<file path="src/rtl/mips_cpu_instr_memory_if.sv">
// Instruction-fetch and program-load bus between the CPU/loader and the
// instruction memory.
interface mips_cpu_instr_memory_if;
  logic [31:0] instr_address;
  logic [31:0] instr_readdata;
  logic        load_start;
  logic        load_valid;
  logic [31:0] load_data;
  logic        load_last;
  logic        load_ready;

  modport master (
    output instr_address, load_start, load_valid, load_data, load_last,
    input  instr_readdata, load_ready
  );
  modport slave (
    input  instr_address, load_start, load_valid, load_data, load_last,
    output instr_readdata, load_ready
  );
endinterface

</file>
<file path="src/rtl/mips_cpu_instr_memory.sv">
// Instruction memory at the reset vector: run-time loaded over a word-serial
// valid/ready port, zero-latency fetch, sticky fault on out-of-image fetches.
module mips_cpu_instr_memory #(
  parameter logic [31:0] BASE_ADDR = 32'hBFC00000,
  parameter int          DEPTH     = 64,
  parameter int          ADDR_W    = 6
) (
  input  logic                  clk_i,
  input  logic                  reset_i,
  input  logic                  clk_enable_i,
  mips_cpu_instr_memory_if.slave bus,
  output logic                  loaded_o,
  output logic [ADDR_W:0]       word_count_o,
  output logic                  fetch_fault_o
);

  typedef enum logic [1:0] {IDLE, LOAD, DONE} state_e;

  localparam logic [32:0] BASE33 = {1'b0, BASE_ADDR};
  localparam logic [32:0] SPAN   = 33'(4 * DEPTH);

  state_e              state_q, state_d;
  logic [ADDR_W-1:0]   ptr_q, ptr_d;
  logic [ADDR_W:0]     cnt_q, cnt_d;
  logic                fault_q, fault_d;
  logic [31:0]         mem_q [DEPTH];
  logic                we;

  logic [32:0]         off;
  logic                in_img;

  // 33-bit offset: a negative result (bit 32) means below the base, and
  // addresses near the top of the space cannot wrap into the image.
  always_comb begin
    off    = {1'b0, bus.instr_address} - BASE33;
    in_img = (bus.instr_address[1:0] == 2'b00) && !off[32] && (off < SPAN);
  end

  assign bus.instr_readdata = (state_q == DONE && in_img) ? mem_q[off[ADDR_W+1:2]]
                                                           : 32'h0;
  assign bus.load_ready     = (state_q == LOAD) && clk_enable_i;
  assign loaded_o           = (state_q == DONE);
  assign word_count_o       = cnt_q;
  assign fetch_fault_o      = fault_q;

  always_comb begin
    state_d = state_q;
    ptr_d   = ptr_q;
    cnt_d   = cnt_q;
    fault_d = fault_q;
    we      = 1'b0;
    case (state_q)
      IDLE: begin
        if (bus.load_start) begin
          state_d = LOAD;
          ptr_d   = '0;
          cnt_d   = '0;
        end
      end
      LOAD: begin
        // A restart wins over a word offered in the same cycle.
        if (bus.load_start) begin
          ptr_d = '0;
          cnt_d = '0;
        end else if (bus.load_valid && bus.load_ready) begin
          we    = 1'b1;
          ptr_d = ptr_q + 1'b1;
          cnt_d = cnt_q + 1'b1;
          if (bus.load_last || ptr_q == ADDR_W'(DEPTH - 1)) state_d = DONE;
        end
      end
      DONE: begin
        if (bus.load_start) begin
          state_d = LOAD;
          ptr_d   = '0;
          cnt_d   = '0;
          fault_d = 1'b0;
        end else if (!in_img && bus.instr_address != 32'h0) begin
          fault_d = 1'b1;
        end
      end
      default: state_d = IDLE;
    endcase
  end

  always_ff @(posedge clk_i) begin
    if (!reset_i) begin
      state_q <= IDLE;
      ptr_q   <= '0;
      cnt_q   <= '0;
      fault_q <= 1'b0;
      for (int i = 0; i < DEPTH; i++) mem_q[i] <= 32'h0;
    end else if (clk_enable_i) begin
      state_q <= state_d;
      ptr_q   <= ptr_d;
      cnt_q   <= cnt_d;
      fault_q <= fault_d;
      if (we) mem_q[ptr_q] <= bus.load_data;
    end
  end

endmodule

</file>
<file path="src/flat_wrapper.sv">
// flat-port wrapper written by rule: the top's interface ports become plain ports
module mips_cpu_instr_memory_flat 
#(
  parameter logic [31:0] BASE_ADDR = 32'hBFC00000,
  parameter int          DEPTH     = 64,
  parameter int          ADDR_W    = 6
)
  (clk_i, reset_i, clk_enable_i, loaded_o, word_count_o, fetch_fault_o, bus_instr_address, bus_load_start, bus_load_valid, bus_load_data, bus_load_last, bus_instr_readdata, bus_load_ready);
  mips_cpu_instr_memory_if bus_i ();
  input  logic clk_i;
  input  logic reset_i;
  input  logic clk_enable_i;
  output logic loaded_o;
  output logic [ADDR_W:0] word_count_o;
  output logic fetch_fault_o;
  input wire logic [$bits(bus_i.instr_address)-1:0] bus_instr_address;
  input wire logic [$bits(bus_i.load_start)-1:0] bus_load_start;
  input wire logic [$bits(bus_i.load_valid)-1:0] bus_load_valid;
  input wire logic [$bits(bus_i.load_data)-1:0] bus_load_data;
  input wire logic [$bits(bus_i.load_last)-1:0] bus_load_last;
  output wire logic [$bits(bus_i.instr_readdata)-1:0] bus_instr_readdata;
  output wire logic [$bits(bus_i.load_ready)-1:0] bus_load_ready;
  assign bus_i.instr_address = bus_instr_address;
  assign bus_i.load_start = bus_load_start;
  assign bus_i.load_valid = bus_load_valid;
  assign bus_i.load_data = bus_load_data;
  assign bus_i.load_last = bus_load_last;
  assign bus_instr_readdata = bus_i.instr_readdata;
  assign bus_load_ready = bus_i.load_ready;
  mips_cpu_instr_memory #(.BASE_ADDR(BASE_ADDR), .DEPTH(DEPTH), .ADDR_W(ADDR_W)) u_core (.clk_i(clk_i), .reset_i(reset_i), .clk_enable_i(clk_enable_i), .bus(bus_i), .loaded_o(loaded_o), .word_count_o(word_count_o), .fetch_fault_o(fetch_fault_o));
endmodule
</file>
<file path="config.mk">
export PLATFORM = asap7
export DESIGN_NAME = mips_cpu_instr_memory_flat
export DESIGN_NICKNAME = d
export VERILOG_FILES = /design/src/rtl/mips_cpu_instr_memory_if.sv /design/src/rtl/mips_cpu_instr_memory.sv /design/src/flat_wrapper.sv
export SDC_FILE = /design/constraint.sdc
export NUM_CORES = 2
export LEC_CHECK = 0
export ABC_CLOCK_PERIOD_IN_PS = 390
export BUFFER_PORTS_ARGS = -buffer_cell BUFx2_ASAP7_75t_R
export CAP_MARGIN = 20
export CORE_ASPECT_RATIO = 0.6
export CORE_UTILIZATION = 35
export CORNER = TC
export DETAILED_ROUTE_END_ITERATION = 8
export PLACE_DENSITY = 0.53
export SKIP_CTS_REPAIR_TIMING = 1
export SLEW_MARGIN = 20
export SYNTH_ARGS = -nofsm -noshare
export SYNTH_HDL_FRONTEND = slang
export SYNTH_SLANG_ARGS = --single-unit
</file>
<file path="constraint.sdc">
# times in ps, capacitances in fF
create_clock -name clk_i -period 390 [get_ports clk_i]
set_clock_uncertainty 10 [all_clocks]
set_input_delay 78 -clock clk_i [delete_from_list [all_inputs] [get_ports clk_i]]
set_output_delay 78 -clock clk_i [all_outputs]
set_load 10 [all_outputs]
</file>
==> summary.md <==
| Metric | Value |
|---|---|
| Antenna Violating Nets Remaining | `0` |
| Synth top area share | `0.409` |
| Post-DP Area | `1510 µm²` |
| Num CTS Buffers | `103` |
| Fin crit share | `1.40` |
| Seq/Total Area, Yosys | `0.409` |
| Final net count | `12700` |
| Post-synth top flop | `DFFHQNx1` |
| Initial Util | `0.352` |
| FMAX | `roughly 1800 MHz` |
| Avg Cell Area, Syn | `roughly 0.12 µm²` |
| Maximum buffer depth of the clock tree | `3` |
| Pleak | `between 1.5 and 2 µW` |
| Via/cell ratio | `8.98` |
| Post-Place Cells | `roughly 13000` |
| Outcome | `finished with violations` |
| Data required time at the worst endpoint | `between 300 and 400 ps` |
| CP startpoint kind | `primary input` |
| WL final | `approximately 53000 µm` |
| Vias in the first global route | `~97000` |
| Core area | `between 4000 and 5000 µm²` |
| Slack of the worst reg-to-reg path | `between 1 and 1.5 ps` |
| Critical Path Source | `bus_instr_address[2]` |
| Total power | `about 13000 µW` |
| # Max-Cap Violations | `0` |
| Layout area overhead | `8.29%` |
| DP HPWL | `35800 µm` |
| Worst Setup EP | `bus_instr_readdata[26]` |
| Syn_nets | `about 13000` |
| Fraction of final layout cells sized beyond drive strength 1 | `0.219` |
| Die area | `4480 µm²` |
| Critical R2R Capture | `u_core.mem_q[17][29]` |
| Synth area leaders | `DFFHQNx1 41%, AO21x1 15%, AND3x1 13%, INVx1 6.1%, BUFx2 4.6%` |
| Via Count | `roughly 120k` |
| Final non-filler cell total | `~13000` |
| GP Congestion | `about 0.63` |
| Worst-Skew Late Latency | `roughly 120 ps` |
| FF+latch count, synth | `around 2100` |
| Synth area leader | `DFFHQNx1` |
| Diodes inserted | `0` |
| CTS tree | `built` |
| Synth Warn # | `1` |
| Site row count | `185` |
| Post-synth ARST share | `0` |
| Post-Layout Inst Area | `1590 µm²` |
| Synth Cell Area | `1470 µm²` |
| Worst hold path class | `primary input to flip-flop` |
| Drt initial violations | `about 3800` |
| Yosys cell types | `42` |
| Die Height | `52.2 µm` |
| RSZ-0062 raised after global routing | `true` |
| Slew Limit Fails | `0` |
| Htree depth | `3` |
| Final worst slack | `-157 ps` |
| CP Class | `primary input to output pin` |
| Worst R2R Start | `u_core.state_q[1]` |
| Crit path time final | `547 ps` |
| Most instantiated library cell after synthesis | `AO21x1` |
| First-pass GRT wire length | `69500 µm` |
| Top post-synthesis cells by count | `2580 x AO21x1, 2202 x AND3x1, 2069 x INVx1` |
| Drt wl/cell | `3.94 µm` |
| Relative slew slack | `0.224` |
| IO Count | `112` |
| Clock slew at reported path FFs | `18 ps` |
| PD cells | `~8300 nW/µm²` |
| CTS Sinks | `about 2100` |
| R2R depth | `9` |
| Largest net degree at the start of global routing | `approximately 100` |
| Crit path DAT | `about 460 ps` |
| Crit. End Element | `output pin` |
| Final setup viols | `32` |
| Endpoints failing hold | `0` |
| Root buffer cell | `BUFx16f` |
| VDD IR-drop max | `5.29 mV` |
| GRT Overall Usage | `0.131` |
| Worst Tran Pin Value | `between 200 and 250 ps` |
| PortBufs | `111` |
| TritonRoute pass-1 iters | `6` |
| Die Wd | `around 86 µm` |
| Post-Synthesis Cells | `approximately 13000` |
| DRC Markers | `0` |
| Gr ovfl total | `0` |
| Max FO, Critical Path | `6` |
| Failing checks | `negative setup slack` |
power breakdown:
group / switching [µW] / leakage (µW) / internal, µW / total [µW]
registers: 0.826 / 0.451 / 6260 / 6260
logic: 816 / 1.14 / 506 / 1320
clock network: 2380 / 0.0960 / 3310 / 5690
cell families after synthesis:
kind of cell | count (synthesis) | synth area share
buf+inv | 3341 | 0.130
compound gates | 3705 | 0.248
simple gates | 3542 | 0.213
xor+xnor | 4 | 0.000436
flops | 2064 | 0.409
final cells by class:
class	count	area [µm²]
fillers	19400	2580
multi-input cells	7251	681
flip-flops and latches	2064	602
repair buffers	1127	140
inverters	2075	91.1
clock buffers	153	56.6
well taps	650	19.0
clock inverters	41	4.51
repair inverters	2	0.175
state kept, by name (all words and copies together) (netlist names):
name	flops
u_core.fetch_fault_o	1
u_core.ptr_q	6
u_core.state_q	2
u_core.mem_q	2048
u_core.word_count_o	7
per-stage QoR:
| step | hold WS, ps | utilization | setup WS [ps] | TNS (ps) |
|---|---|---|---|---|
| global route | 2.09 | 0.381 | -156 | -4616 |
| finish | 9.76 | 0.381 | -157 | -4581 |
| detailed placement | 64.4 | 0.360 | -163 | -9437 |
| floorplan | 59.6 | - | -17.6 | -524 |
| global placement | 62.4 | 0.360 | -173 | -10210 |
| CTS | -47.8 | 0.375 | -181 | -5133 |
placed cells by master, fill, tap and decap left out, types with 166 or more instances in the layout:
master,count
AND3x1,2179
AND2x2,424
INVx1,2068
AO21x1,2564
OA21x2,230
BUFx6f,462
OA211x2,567
BUFx3,474
AOI22x1,166
DFFHQNx1,2064
NAND2x1,649
critical path, stage by stage:
cell and delay (ps):
BUFx16f 16, BUFx12f 26, INVx11 8, BUFx12f 18, BUFx4 46, OA211x2 42
AO21x1 26, AO221x2 45, OA221x2 52, OA31x2 29, BUFx2 36
worst min path at each step:
stage / from / end / slack [ps] / cells past startpoint
after floorplan: u_core.word_count_o[2] / u_core.word_count_o[2] / 60 / 2
after global placement: u_core.word_count_o[1] / u_core.word_count_o[2] / 62 / 2
after detailed placement: u_core.word_count_o[2] / u_core.word_count_o[2] / 64 / 2
after CTS: bus_load_data[28] / u_core.mem_q[50][28] / -48 / 2
after global routing: bus_load_data[0] / u_core.mem_q[49][0] / 2 / 3
final: bus_load_data[0] / u_core.mem_q[49][0] / 10 / 3
layer usage:
| layer | vias up | wire length (µm) | global-route usage |
|---|---|---|---|
| M2 | 67000 | 20500 | 0.331 |
| M6 | 4 | 127 | 0.00241 |
| M5 | 34 | 1050 | 0.0167 |
| M4 | 684 | 9740 | 0.0783 |
| M3 | 10700 | 21200 | 0.222 |
| M7 | - | 16 | 0.000345 |
| M1 | 41700 | - | - |
Power figures use the tool's default switching activity.
